## src/rtl/multicycle_control_fsm.sv

```systemverilog
`default_nettype none
// ============================================================================
//  Module      : multicycle_control_fsm
//  Description : Multicycle main controller. Sequences each instruction from
//                FETCH through writeback and drives the write requests
//                (PCS/RegW/MemW/NoWrite/FlagW) into the conditional logic,
//                plus datapath mux selects, IR/PC enables and ALUControl.
//  Revision    : 1.0 - initial release
// ============================================================================
module multicycle_control_fsm #(
    parameter int STATE_W    = 4,
    parameter int ALU_CTRL_W = 2
) (
    input  logic                  Clk,
    input  logic                  Reset,
    input  logic [1:0]            Op,
    input  logic [5:0]            Funct,
    input  logic [3:0]            Rd,
    output logic                  PCS,
    output logic                  RegW,
    output logic                  MemW,
    output logic                  NoWrite,
    output logic [1:0]            FlagW,
    output logic                  IRWrite,
    output logic                  NextPC,
    output logic                  AdrSrc,
    output logic [1:0]            ResultSrc,
    output logic                  ALUSrcA,
    output logic [1:0]            ALUSrcB,
    output logic [ALU_CTRL_W-1:0] ALUControl,
    output logic [1:0]            ImmSrc,
    output logic [1:0]            RegSrc,
    output logic [STATE_W-1:0]    State
);

    // State encoding; codes above c_BRANCH are illegal and recover to FETCH
    localparam logic [STATE_W-1:0] c_FETCH    = STATE_W'(0);
    localparam logic [STATE_W-1:0] c_DECODE   = STATE_W'(1);
    localparam logic [STATE_W-1:0] c_MEMADR   = STATE_W'(2);
    localparam logic [STATE_W-1:0] c_MEMREAD  = STATE_W'(3);
    localparam logic [STATE_W-1:0] c_MEMWB    = STATE_W'(4);
    localparam logic [STATE_W-1:0] c_MEMWRITE = STATE_W'(5);
    localparam logic [STATE_W-1:0] c_EXECUTER = STATE_W'(6);
    localparam logic [STATE_W-1:0] c_EXECUTEI = STATE_W'(7);
    localparam logic [STATE_W-1:0] c_ALUWB    = STATE_W'(8);
    localparam logic [STATE_W-1:0] c_BRANCH   = STATE_W'(9);

    localparam logic [ALU_CTRL_W-1:0] c_ALU_ADD = ALU_CTRL_W'(0);
    localparam logic [ALU_CTRL_W-1:0] c_ALU_SUB = ALU_CTRL_W'(1);
    localparam logic [ALU_CTRL_W-1:0] c_ALU_AND = ALU_CTRL_W'(2);
    localparam logic [ALU_CTRL_W-1:0] c_ALU_ORR = ALU_CTRL_W'(3);

    localparam logic [3:0] c_CMD_AND = 4'b0000;
    localparam logic [3:0] c_CMD_SUB = 4'b0010;
    localparam logic [3:0] c_CMD_ADD = 4'b0100;
    localparam logic [3:0] c_CMD_CMP = 4'b1010;
    localparam logic [3:0] c_CMD_ORR = 4'b1100;

    logic [STATE_W-1:0]    r_state;
    logic [STATE_W-1:0]    w_next_state;
    logic                  w_pcs;
    logic                  w_regw;
    logic                  w_memw;
    logic                  w_irwrite;
    logic                  w_nextpc;
    logic [1:0]            w_flagw;
    logic [ALU_CTRL_W-1:0] w_dec_alu;
    logic                  w_dec_known;
    logic                  w_dec_cv;
    logic                  w_dec_nowrite;
    logic                  w_rd_pc;

    assign w_rd_pc = (Rd == 4'hF);

    // State register; reset returns to FETCH on the edge
    always_ff @(posedge Clk) begin
        if (Reset) begin
            r_state <= c_FETCH;
        end else begin
            r_state <= w_next_state;
        end
    end

    // Data-processing command decode; unsupported commands compute ADD but never write
    always_comb begin
        w_dec_alu     = c_ALU_ADD;
        w_dec_known   = 1'b0;
        w_dec_cv      = 1'b0;
        w_dec_nowrite = 1'b1;
        case (Funct[4:1])
            c_CMD_ADD: begin
                w_dec_alu = c_ALU_ADD; w_dec_known = 1'b1; w_dec_cv = 1'b1; w_dec_nowrite = 1'b0;
            end
            c_CMD_SUB: begin
                w_dec_alu = c_ALU_SUB; w_dec_known = 1'b1; w_dec_cv = 1'b1; w_dec_nowrite = 1'b0;
            end
            c_CMD_AND: begin
                w_dec_alu = c_ALU_AND; w_dec_known = 1'b1; w_dec_nowrite = 1'b0;
            end
            c_CMD_ORR: begin
                w_dec_alu = c_ALU_ORR; w_dec_known = 1'b1; w_dec_nowrite = 1'b0;
            end
            c_CMD_CMP: begin
                w_dec_alu = c_ALU_SUB; w_dec_known = 1'b1; w_dec_cv = 1'b1; w_dec_nowrite = 1'b1;
            end
            default: begin
                w_dec_alu = c_ALU_ADD;
            end
        endcase
    end

    // Next-state and per-state Moore outputs
    always_comb begin
        w_next_state = c_FETCH;
        w_pcs        = 1'b0;
        w_regw       = 1'b0;
        w_memw       = 1'b0;
        w_irwrite    = 1'b0;
        w_nextpc     = 1'b0;
        w_flagw      = 2'b00;
        AdrSrc       = 1'b0;
        ResultSrc    = 2'b00;
        ALUSrcA      = 1'b0;
        ALUSrcB      = 2'b00;
        ALUControl   = c_ALU_ADD;
        case (r_state)
            c_FETCH: begin
                w_next_state = c_DECODE;
                w_irwrite    = 1'b1;
                w_nextpc     = 1'b1;
                ALUSrcA      = 1'b1;
                ALUSrcB      = 2'b10;
                ResultSrc    = 2'b10;
            end
            c_DECODE: begin
                // PC+8 is presented as R15 while registers are read
                ALUSrcA   = 1'b1;
                ALUSrcB   = 2'b10;
                ResultSrc = 2'b10;
                case (Op)
                    2'b00:   w_next_state = Funct[5] ? c_EXECUTEI : c_EXECUTER;
                    2'b01:   w_next_state = c_MEMADR;
                    2'b10:   w_next_state = c_BRANCH;
                    default: w_next_state = c_FETCH;
                endcase
            end
            c_MEMADR: begin
                w_next_state = Funct[0] ? c_MEMREAD : c_MEMWRITE;
                ALUSrcB      = 2'b01;
            end
            c_MEMREAD: begin
                w_next_state = c_MEMWB;
                AdrSrc       = 1'b1;
            end
            c_MEMWB: begin
                ResultSrc = 2'b01;
                w_regw    = 1'b1;
                w_pcs     = w_rd_pc;
            end
            c_MEMWRITE: begin
                AdrSrc = 1'b1;
                w_memw = 1'b1;
            end
            c_EXECUTER, c_EXECUTEI: begin
                w_next_state = c_ALUWB;
                ALUSrcB      = (r_state == c_EXECUTEI) ? 2'b01 : 2'b00;
                ALUControl   = w_dec_alu;
                w_flagw      = w_dec_known ? {Funct[0], Funct[0] & w_dec_cv} : 2'b00;
            end
            c_ALUWB: begin
                w_regw = 1'b1;
                w_pcs  = w_rd_pc;
            end
            c_BRANCH: begin
                ALUSrcB   = 2'b01;
                ResultSrc = 2'b10;
                w_pcs     = 1'b1;
            end
            default: begin
                w_next_state = c_FETCH;
            end
        endcase
    end

    // Reset suppresses every architectural write so an abandoned instruction leaves no trace
    assign PCS     = w_pcs     & ~Reset;
    assign RegW    = w_regw    & ~Reset;
    assign MemW    = w_memw    & ~Reset;
    assign IRWrite = w_irwrite & ~Reset;
    assign NextPC  = w_nextpc  & ~Reset;
    assign FlagW   = w_flagw   & {2{~Reset}};
    assign NoWrite = w_dec_nowrite;
    assign ImmSrc  = Op;
    assign RegSrc  = {(Op == 2'b01), (Op == 2'b10)};
    assign State   = r_state;

endmodule
`default_nettype wire

```

## config.mk

```make
export PLATFORM = ihp-sg13g2
export DESIGN_NAME = multicycle_control_fsm
export DESIGN_NICKNAME = d
export VERILOG_FILES = /design/src/rtl/multicycle_control_fsm.sv
export SDC_FILE = /design/constraint.sdc
export NUM_CORES = 1
export LEC_CHECK = 0
export BUFFER_PORTS_ARGS = -buffer_cell sg13g2_buf_2
export CORE_AREA = 18 18 81 84
export CTS_CLUSTER_DIAMETER = 200
export DETAILED_ROUTE_END_ITERATION = 8
export DIE_AREA = 0 0 99 102
export PLACE_DENSITY = 0.55
export SLEW_MARGIN = 20
export SYNTH_ARGS = -nofsm -noshare
export SYNTH_HDL_FRONTEND = slang
export SYNTH_SLANG_ARGS = --single-unit
```

## constraint.sdc

```tcl
create_clock -name Clk -period 0.8 [get_ports Clk]
set_clock_uncertainty 0.15 [all_clocks]
set_input_delay 0.04 -clock Clk [delete_from_list [all_inputs] [get_ports Clk]]
set_output_delay 0.04 -clock Clk [all_outputs]
set_load 0.005 [all_outputs]
```

# Yosys cells after proc, flatten, opt, wreduce, memory -nomap -nowiden
# Index checks and enable logic that the tools add are counted.
[classes]
eq_ne = 16
n_mux = 20
n_bitwise = 7
n_reduce_logical = 13
[ops]
columns = ["operator", "n"]
rows = [
  ["== test 4 x 3 -> 1 bit, second input constant", 5],
  ["== test 4 bit, second input constant", 5],
  ["case mux 4 bit (5 select lines)", 1],
  ["== test 4 x 2 -> 1 bit, second input constant", 3],
  ["case mux 2 bit (3 select lines)", 2],
  ["case mux 4 bit (3 select lines)", 1],
  ["OR reduction 2 bit", 6],
  ["2-to-1 mux 1 bit", 10],
  ["logical NOT 4 bit", 2],
  ["2-to-1 mux 2 bit", 3],
  ["OR reduction 3 bit", 2],
  ["AND 1 bit", 5],
  ["OR reduction 5 bit", 1],
  ["== test 4 x 1 -> 1 bit, second input constant", 1],
  ["case mux 2 bit (2 select lines)", 1],
  ["OR reduction 4 bit", 1],
  ["2-to-1 mux 3 bit", 1],
  ["AND 2 bit", 1],
  ["== test 2 x 1 -> 1 bit, second input constant", 1],
  ["== test 2 bit, second input constant", 1],
  ["logical NOT 2 bit", 1],
  ["case mux 1 bit (2 select lines)", 1],
  ["inverter 1 bit", 1],
]
[totals]
regBits = 4
inputBits = 14
output_inout_bits = 24
wordCells = 57

# Depth between registers and ports, before layout
# Gate-level depths: netlist of run 1.
[depth]
ltp_word = 7
ltp_mapped = 4
mapped_depth_nobuf = 3

# Worst setup path before layout of run 1
# OpenSTA, ideal clock, no wires.
[synth_path]
path_type = "register -> output"
startpoint = "reg r_state[2] (netlist: State[2])"
endpoint = "out FlagW[0]"
arrival_ns = 0.716
t_required_ns = 0.610
slack_ns = -0.106
stages_incl_launch_ff = 4
n_path_buf = 0
cell_sequence = "dfrbpq_1 -> nor2b_2 -> nand3b_1 -> nor4_1"
[synth_via]
elab_chain_cells = 4
word_cells_on_any_way = 5
cone_classes = "eq/ne: 2; mux: 1; bitwise: 1; reduce/logical: 1"
[synth_rtl]
columns = ["item", "line_no", "rtl"]
rows = [
  ["from (decl)", "59", "logic [STATE_W-1:0] r_state;"],
  ["from (signal assigned)", "78", "r_state <= c_FETCH;"],
  ["from (signal assigned)", "80", "r_state <= w_next_state;"],
  ["== test 4 x 3 -> 1 bit", "126", "case (r_state)"],
  ["OR reduction 2 bit *", "126", ""],
  ["2-to-1 mux 2 bit *", "126", ""],
  ["AND 2 bit *", "191", "assign FlagW = w_flagw & {2{~Reset}};"],
  ["to (decl)", "23", "output logic [1:0] FlagW,"],
]
# Mark *: on every way between the ends. The rest lies on a longest branch, timed or not.

# Worst setup path after layout of run 1
[layout_path]
startpoint = "reg r_state[2] (netlist: State[2])"
endpoint = "out ALUSrcB[0]"
[layout_via]
elab_chain_cells = 3
word_cells_on_any_way = 11
cone_classes = "eq/ne: 5; mux: 2; reduce/logical: 4"
[layout_rtl]
columns = ["item", "line_no", "rtl"]
rows = [
  ["== test 4 x 3 -> 1 bit (tied with other cells)", "126, 166", ""],
  ["2-to-1 mux 1 bit (tied with other cells)", "166", "ALUSrcB = (r_state == c_EXECUTEI) ? 2'b01 : 2'b00;"],
  ["case mux 2 bit (3 select lines) *", "126", ""],
  ["to (decl)", "29", "output logic [1:0] ALUSrcB,"],
]
# Marked as above.

==> implementation parameters, run 1 <==
Parameter                              Value

Setup path
  Category of the most critical setup path ... flop to primary output
  Highest net fanout along the worst path ... 4
  WP data arrival ... 0.85 ns
  Data required time of the critical path ... 0.61 ns
  Critical path endpoint category ... primary output
  Startpoint class of the critical path ... flop

Pwr
  Max rail drop VDD ... 3.04 mV
  Cell-internal power ... 0.519 mW
  Pwr Density ... 462 mW/mm^2
  Pleak ... 164 nW
  Switching Fraction ... 26.7%
  Clock power frac ... 21.2%
  P_sw ... 0.189 mW
  Gate power share ... 36.3%
  Part of the total power dissipated in sequential elements ... 42.5%

Routing
  Detailed Routing Iterations Pass 1 ... 2
  Via-to-Cell Ratio ... 4.93
  Count of routing violations after the opening detailed-route iteration ... 28
  DRT Wirelength ... 2.66 mm
  Average routed wire per standard cell ... 20.5 microns
  DRC errors left ... 0
  Total vias in the final route ... 641
  Number of nets still failing antenna checks after routing ... 0

Clocking
  Clock latency on the worst-skew pair ... 0.14 ns
  Clock sink count ... 4
  Root buffer cell ... buf_2
  Max H-tree Level ... 1
  CTS buffer count ... 3
  TritonCTS clock tree ... built
  Register clock-pin slew on the reported worst setup and hold paths ... 0.04 ns
  Buffers from clock root to sink, at most ... 2

Die
  Number of placed I/O pins ... 38
  Die Span Y ... 102 microns
  Core area ... 0.00401 sq mm
  Die Area ... 0.0101 sq mm
  Standard-cell rows ... 17
  Die outline width ... 99 microns
  Inserted tap cell count ... 0
  Initial cell density of the core ... 19.5%

Yosys
  Flop and latch count out of synthesis ... 4
  Fraction of synthesized cell area taken by the top area cell type ... 25.1%
  Cell type with the largest total area after synthesis ... dfrbpq_1
  Cell variety after synth ... 24
  Main synth FF type ... dfrbpq_1
  Avg Cell Area, Syn ... 11.6 sq um
  Synthesized netlist cell count ... 67
  Cells taking the most area after synthesis ... dfrbpq_1, nor4_1, nor2_1
  Warning count from the yosys run ... 1
  Netlist Area Pre-Place ... 780 sq um
  Most instantiated library cell after synthesis ... nor2_1
  Register area share after synthesis ... 25.1%

Global routing
  Number of global-route vias before repair ... 689
  Global-route wire length before repair ... 4.31 mm
  Maximum number of pins on one net before global-route repair ... 8
  Initial antenna violation count ... 0
  Overall overflow remaining after global route ... 0
  Aggregate global-route resource usage ... 3.88%

STA
  Setup repair after global routing missed its margin ... true
  Time the worst path needs with I/O delays and setup ... 1.04 ns
  Fmax ... 0.961 GHz
  Pins over their slew limit ... 0
  Setup slack after layout ... -0.241 ns
  Number of hold violations in the final report ... 1
  Number of max-fanout violations in the final report ... 0
  Count of endpoints failing setup in the final report ... 20
  Share of the cycle needed by the critical path after routing ... 130%
  Slew Limit Headroom ... 94.7%
  Hold slack ... -0.00204 ns
  Slew at the pin closest to its max-slew limit ... 0.133 ns

Place
  Dpl hpwl ... 2.11 mm
  Placement-stage cell area ... 0.00124 sq mm
  Placed cells ... 116
  Minimum setup slack after placement ... -0.107 ns
  IO Port Bufs ... 37
  GPL Wtd Cong ... 0.547

Layout
  Combined area of the multi-input logic cells ... 626 sq um
  P&R area growth vs syn ... 96.3%
  Non-filler cells, final ... 130
  Largest register FFs ... 4
  Final-layout fill cell count ... 275
  Total Nets Final ... 145
  Total inserted antenna cells ... 0
  Area of all sequential standard cells ... 203 sq um
  Area of all placed cells without fillers ... 0.00153 sq mm
  Share of final-layout standard cells stronger than drive strength 1 ... 55.4%

Hold path
  Tightest Hold Check Type ... input pin to flop

Status
  Violations in the final reports ... negative hold slack, negative setup slack
  Status ... finished, violations left

Job
  Max-Cap Viols ... 0
[power by group through the flow]
stage | clock (mW) | combinational, mW | sequential, mW
6_report | 0.150 | 0.257 | 0.301
5_1_grt | 0.169 | 0.286 | 0.302
4_1_cts | 0.149 | 0.229 | 0.300
3_5_place_dp | 0 | 0.201 | 0.299
3_3_place_gp | 0 | 0.200 | 0.299
2_1_floorplan | 0 | 0.0943 | 0.298
[cell usage in the layout, fill, tap and decap left out, drive strengths merged]
master        n
dlygate4sd3   2
a22oi         1
nor2b         5
or2           1
nand2b        4
buf          64
and2          3
nor3          5
inv           3
nand4         1
nor4          5
mux2          2
nand3b        3
xnor2         1
a21oi         5
dfrbpq        4
nand2         5
a21o          1
o21ai         3
tiehi         4
nor2          7
nand3         1
[layer usage]
metal / global-route usage, % / wire [microns]
Metal5: 0 / 0
Metal4: 0 / 5
Metal3: 5.91 / 1180
Metal2: 10.0 / 1480
[area by class of cell]
cell class	instances	area share, %
multi-input combinational	53	40.9
clock buffer	4	2.25
timing repair buffer	62	40.4
tie	4	1.90
inverter	3	1.30
sequential	4	13.3
[final timing paths]
check / slack [ns] / endpoint / cells past startpoint / from
worst max register to register: -0.14 / State[3]$_SDFF_PP0_ / 7 / State[2]$_SDFF_PP0_
worst min-delay path: -0.002 / State[0]$_SDFF_PP0_ / 4 / Op[0]
worst max-delay path: -0.24 / ALUSrcB[0] / 6 / State[2]$_SDFF_PP0_
worst min register to register: 0.26 / State[3]$_SDFF_PP0_ / 3 / State[0]$_SDFF_PP0_
[worst max-delay path, cell delays in order, from the launching register on]
cell      delay [ns]
dfrbpq_2        0.19
buf_4           0.09
buf_8           0.07
nor2b_2         0.04
mux2_2          0.13
a21o_1          0.11
buf_2           0.08
[kinds of logic (layout without fill, tap and decap cells)]
kind of cell	Yosys count	count (layout)	synth area share [%]
other cells	1	4	0.930
buf+inv	9	69	7.91
flops	4	4	25.1
mux	2	2	4.88
compound gates	10	10	12.3
xor+xnor	1	1	1.86
simple gates	40	40	47.0
[timing repair]
action,CTS,global route
gates cloned,0,0
hold endpoints to repair,3,0
hold buffers,2,0
pin swaps,6,4
endpoints found under the setup margin,19,21
setup buffers,4,5
gates resized for setup,16,13
[per-stage QoR]
stage / TNS (ns) / utilization, % / hold WS [ns] / power [mW]
after floorplan: -0.348 / - / -0.0450 / 0.392
after global placement: -0.905 / 31.0 / 0.0838 / 0.499
after detailed placement: -0.996 / 31.0 / 0.0909 / 0.501
after CTS: -2.96 / 35.2 / -0.00771 / 0.679
after global routing: -4.89 / 38.2 / 0.000766 / 0.757
final: -3.44 / 38.2 / -0.00204 / 0.708
Note: power is estimated with default switching activity, not from simulation.
==> run 2, diff against run 1 <==
--- a/config.mk
+++ b/config.mk
@@ -8,9 +8,11 @@
 export BUFFER_PORTS_ARGS = -buffer_cell sg13g2_buf_2
 export CORE_AREA = 18 18 81 84
 export CTS_CLUSTER_DIAMETER = 200
+export CTS_CLUSTER_SIZE = 7
 export DETAILED_ROUTE_END_ITERATION = 8
 export DIE_AREA = 0 0 99 102
-export PLACE_DENSITY = 0.55
+export MAX_ROUTING_LAYER = Metal4
+export PLACE_DENSITY_LB_ADDON = 0.2
 export SLEW_MARGIN = 20
 export SYNTH_ARGS = -nofsm -noshare
 export SYNTH_HDL_FRONTEND = slang
==> run 2 against run 1 <==
Effect of this change: setup slack gained 0.020 ns; largest power group unchanged; the run still ends with negative hold slack, negative setup slack unresolved; die area stayed put; total power is 1.7% lower; global-route usage rose by 1.6 points; via count decreased by 0.62%.
==> implementation parameters, run 2 (synthesis gave the netlist of run 1 again) <==
Parameter                              Value

Routing
  Number of nets still failing antenna checks after routing ... 0
  Total vias in the final route ... 637
  Metal4 layer wire length in the routed design ... 0 microns
  Routed length on Metal3 ... 1.20 mm
  Average routed wire per standard cell ... 21.7 microns
  Detailed Routing Iterations Pass 1 ... 4
  DRT Wirelength ... 2.77 mm
  DRT Metal2 WL ... 1.57 mm
  DRC errors left ... 0
  Via-to-Cell Ratio ... 4.98
  Count of routing violations after the opening detailed-route iteration ... 25

Place
  Placement-stage cell area ... 0.00125 sq mm
  GPL Wtd Cong ... 0.711
  Dpl hpwl ... 2.27 mm
  IO Port Bufs ... 37
  Minimum setup slack after placement ... -0.113 ns
  Placed cells ... 117

Layout
  Share of final-layout standard cells stronger than drive strength 1 ... 53.9%
  P&R area growth vs syn ... 92.1%
  Total Nets Final ... 143
  Commonest non-fill, non-tap cells in the layout ... buf_2, buf_1, nor2_1
  Total inserted antenna cells ... 0
  Non-filler cells, final ... 128
  Largest register FFs ... 4
  Most common cell after layout, fill and taps aside ... buf_2
  Area of all placed cells without fillers ... 0.00150 sq mm

Die
  Die outline width ... 99 microns
  Die Span Y ... 102 microns
  Core area ... 0.00401 sq mm
  Standard-cell rows ... 17
  Die Area ... 0.0101 sq mm
  Inserted tap cell count ... 0
  Initial cell density of the core ... 19.5%
  Number of placed I/O pins ... 38

Clocking
  Max H-tree Level ... 1
  Root buffer cell ... buf_2
  Buffers from clock root to sink, at most ... 2
  Clock sink count ... 4
  CTS buffer count ... 3
  Clock latency on the worst-skew pair ... 0.14 ns
  TritonCTS clock tree ... built
  Register clock-pin slew on the reported worst setup and hold paths ... 0.03 ns

Setup path
  Category of the most critical setup path ... flop to primary output
  Startpoint class of the critical path ... flop
  Cell depth of the worst flop-to-flop path ... 6
  Highest net fanout along the worst path ... 4
  End of the worst register-to-register path ... State[3]$_SDFF_PP0_
  Critical R2R Launch ... State[1]$_SDFF_PP0_
  Critical path endpoint category ... primary output
  Data required time of the critical path ... 0.61 ns
  WP data arrival ... 0.83 ns
  Reg-to-reg slack, setup ... -0.12 ns

STA
  Count of endpoints failing setup in the final report ... 19
  Number of max-fanout violations in the final report ... 0
  Setup repair after global routing missed its margin ... true
  Hold slack ... -0.00480 ns
  Share of the cycle needed by the critical path after routing ... 128%
  Setup slack after layout ... -0.221 ns
  Time the worst path needs with I/O delays and setup ... 1.02 ns
  Fmax ... 0.980 GHz
  Slew Limit Headroom ... 95.3%
  Pins over their slew limit ... 0
  Number of hold violations in the final report ... 1
  Total Negative Setup Slacks ... -2.94 ns
  Slew at the pin closest to its max-slew limit ... 0.118 ns

Global routing
  Initial antenna violation count ... 0
  Overall overflow remaining after global route ... 0
  Maximum number of pins on one net before global-route repair ... 8
  Number of global-route vias before repair ... 689
  Aggregate global-route resource usage ... 5.47%
  Global-route wire length before repair ... 4.43 mm

Status
  Violations in the final reports ... negative hold slack, negative setup slack
  Status ... finished, violations left

Pwr
  Final total power ... 0.696 mW
  Pwr Density ... 465 mW/mm^2
  Pleak ... 163 nW
  Max rail drop VDD ... 6.53 mV

Hold path
  Beginning of the worst hold path ... Op[0]
  Hold Path Sink ... State[0]$_SDFF_PP0_
  Cells on Worst Hold Path ... 4
  Tightest Hold Check Type ... input pin to flop

Job
  Max-Cap Viols ... 0
-- run 2: worst max path at each step --
stage                        startpoint             to  slack [ns]
CTS                 State[2]$_SDFF_PP0_       FlagW[1]       -0.23
global route        State[2]$_SDFF_PP0_       FlagW[1]       -0.27
detailed placement  State[2]$_SDFF_PP0_  ALUControl[1]       -0.11
global placement    State[3]$_SDFF_PP0_     ALUSrcB[0]        -0.1
finish              State[2]$_SDFF_PP0_       FlagW[0]       -0.22
floorplan           State[2]$_SDFF_PP0_       FlagW[0]       -0.07
-- run 2: worst max-delay path, cell delays in order (launching register included) --
cell and delay [ns]:
dfrbpq_2 0.19, nor2b_2 0.12, nand3b_1 0.09, buf_4 0.10
nor4_2 0.08, buf_2 0.11
-- run 2: repair_timing --
item | in CTS | in global routing
hold buffers | 2 | 0
gates resized for setup | 19 | 5
hold endpoints to repair | 2 | 0
pin swaps | 8 | 2
setup buffers | 3 | 2
setup endpoints to repair | 21 | 22
-- run 2: cell type report --
type | instances | area (sq um)
tie cells | 4 | 29.0
multi-input cells | 53 | 619
repair buffers | 60 | 590
flip-flops and latches | 4 | 203
inverters | 3 | 23.6
clock buffers | 4 | 34.5
fillers | 289 | 2510
-- run 2: through the flow --
step,utilization [%],hold slack [ns]
3_5_place_dp,31.2,0.0936
6_report,37.4,-0.00480
2_1_floorplan,-,-0.0450
4_1_cts,36.2,0.00160
3_3_place_gp,31.2,0.0857
5_1_grt,37.4,0.0132
-- run 2: metal layers --
layer	part of all wire [%]	GRT usage, %	up-vias
Metal2	57	10.4	288
Metal1	-	-	349
Metal4	0	0	0
Metal3	43	5.87	0
Metal5	0	-	-
-- run 2: where the power goes --
group	switching, mW	total (mW)	internal, mW
Sequential	0.0106	0.301	0.290
Combinational	0.115	0.252	0.137
Clock	0.0563	0.144	0.0873
==> run 3, diff against run 2 <==
--- a/config.mk
+++ b/config.mk
@@ -11,6 +11,8 @@
 export CTS_CLUSTER_SIZE = 7
 export DETAILED_ROUTE_END_ITERATION = 8
 export DIE_AREA = 0 0 99 102
+export GPL_ROUTABILITY_DRIVEN = 0
+export HOLD_SLACK_MARGIN = 0.03
 export MAX_ROUTING_LAYER = Metal4
 export PLACE_DENSITY_LB_ADDON = 0.2
 export SLEW_MARGIN = 20
==> run 3 against run 2 <==
Effect of this change: the flow still finishes with violations (negative hold slack, negative setup slack); non-clock buffer count did not move; utilization did not move; fmax shrank 0.21%; combinational power hardly changed; die area did not move; sequential share of layout area unchanged; final area did not move; via count is the same; largest cell class unchanged; highest routed layer unchanged.
==> implementation parameters, run 3 (synthesis gave the netlist of run 1 again) <==
Parameter                              Value

Place
  IO Port Bufs ... 37
  Placement-stage cell area ... 0.00125 sq mm
  Dpl hpwl ... 2.27 mm
  Placed cells ... 117

Setup path
  Highest net fanout along the worst path ... 4
  Crit path from ... State[2]$_SDFF_PP0_
  Critical R2R Launch ... State[1]$_SDFF_PP0_
  WP data arrival ... 0.83 ns
  Startpoint class of the critical path ... flop
  Data required time of the critical path ... 0.61 ns
  Critical path endpoint category ... primary output
  Category of the most critical setup path ... flop to primary output

Die
  Core area ... 0.00401 sq mm
  Initial cell density of the core ... 19.5%
  Standard-cell rows ... 17
  Number of placed I/O pins ... 38
  Inserted tap cell count ... 0
  Die Area ... 0.0101 sq mm
  Die outline width ... 99 microns
  Die Span Y ... 102 microns

Pwr
  Gate power share ... 36.1%
  Cell-internal power ... 0.514 mW
  Clock power frac ... 20.8%
  P_sw ... 0.184 mW
  Pwr Density ... 466 mW/mm^2
  Pleak ... 163 nW
  Part of the total power dissipated in sequential elements ... 43.1%
  Max rail drop VDD ... 6.53 mV
  Switching Fraction ... 26.3%
  Final total power ... 0.698 mW

Layout
  Non-filler cells, final ... 128
  Final-layout fill cell count ... 289
  Total inserted antenna cells ... 0
  P&R area growth vs syn ... 92.1%
  Combined area of the multi-input logic cells ... 619 sq um
  Largest register FFs ... 4
  Area of all placed cells without fillers ... 0.00150 sq mm
  Area of all sequential standard cells ... 203 sq um
  Most common cell after layout, fill and taps aside ... buf_2
  Total Nets Final ... 143
  Share of final-layout standard cells stronger than drive strength 1 ... 53.9%
  Commonest non-fill, non-tap cells in the layout ... buf_2, buf_1, nor2_1

Hold path
  Beginning of the worst hold path ... Op[0]
  Tightest Hold Check Type ... input pin to flop

STA
  Slew Limit Headroom ... 95.3%
  Setup repair after global routing missed its margin ... true
  Count of endpoints failing setup in the final report ... 19
  Hold slack ... -0.00542 ns
  Number of hold violations in the final report ... 1
  Share of the cycle needed by the critical path after routing ... 128%
  Pins over their slew limit ... 0
  Number of max-fanout violations in the final report ... 0
  Setup slack after layout ... -0.223 ns
  Fmax ... 0.978 GHz
  Total Negative Setup Slacks ... -2.97 ns
  Time the worst path needs with I/O delays and setup ... 1.02 ns
  Slew at the pin closest to its max-slew limit ... 0.118 ns

Global routing
  Number of global-route vias before repair ... 690
  Overall overflow remaining after global route ... 0
  Maximum number of pins on one net before global-route repair ... 8
  Global-route wire length before repair ... 4.43 mm
  Aggregate global-route resource usage ... 5.47%
  Initial antenna violation count ... 0

Routing
  Average routed wire per standard cell ... 21.6 microns
  Number of nets still failing antenna checks after routing ... 0
  DRC errors left ... 0
  Detailed Routing Iterations Pass 1 ... 4
  DRT Wirelength ... 2.77 mm
  Total vias in the final route ... 637
  Count of routing violations after the opening detailed-route iteration ... 26
  Via-to-Cell Ratio ... 4.98

Job
  Max-Cap Viols ... 0

Status
  Violations in the final reports ... negative hold slack, negative setup slack
  Status ... finished, violations left

Clocking
  Hold buffer count at CTS ... 2
  Clock sink count ... 4
  Root buffer cell ... buf_2
  Buffers from clock root to sink, at most ... 2
  Clock latency on the worst-skew pair ... 0.14 ns
  Register clock-pin slew on the reported worst setup and hold paths ... 0.04 ns
  TritonCTS clock tree ... built
  Max H-tree Level ... 1
  CTS buffer count ... 3
[run 3: cell counts in the layout (fill, tap and decap cells not counted)]
Identical to the previous run, type by type.
[run 3: critical path: stages, from the launching register on]
cell	delay (ns)
dfrbpq_2	0.19
nor2b_2	0.12
nand3b_1	0.09
buf_4	0.10
nor4_2	0.08
buf_2	0.11
[run 3: per-stage QoR]
stage | setup slack, ns | utilization [%] | hold WS, ns
after floorplan | -0.0728 | - | -0.0450
after global placement | -0.0976 | 31.2 | 0.0857
after detailed placement | -0.113 | 31.2 | 0.0936
after CTS | -0.228 | 36.2 | 0.00160
after global routing | -0.272 | 37.4 | 0.0132
final | -0.223 | 37.4 | -0.00542
[run 3: power groups by stage]
stage               registers, mW  logic (mW)  clock network [mW]
floorplan                   0.298      0.0943                   0
global placement            0.299       0.204                   0
detailed placement          0.300       0.207                   0
CTS                         0.301       0.242               0.146
global route                0.302       0.282               0.158
finish                      0.301       0.252               0.145
[run 3: what timing repair did]
item,4_1_cts,5_1_grt
hold endpoints to repair,4,1
setup buffers,3,2
endpoints found under the setup margin,21,22
pin swaps,8,2
resized for setup,19,5
[run 3: worst paths after layout]
kind                                             to  slack (ns)  cells after the start
worst max-delay path                       FlagW[0]       -0.22                      5
worst min-delay path            State[0]$_SDFF_PP0_      -0.005                      4
worst max register to register  State[3]$_SDFF_PP0_       -0.12                      6
worst min register to register  State[3]$_SDFF_PP0_        0.20                      2
[run 3: metal layers]
layer | global-route usage [%] | wire (microns) | vias up
Metal1 | - | - | 350
Metal4 | 0 | 0 | 0
Metal3 | 5.87 | 1190 | 0
Metal2 | 10.4 | 1580 | 287
Metal5 | - | 0 | -
[run 3: layout make-up]
class,count,area share (%)
repair buffers,60,39.3
inverters,3,1.57
flip-flops and latches,4,13.6
clock buffers,4,2.30
multi-input cells,53,41.3
tie cells,4,1.94
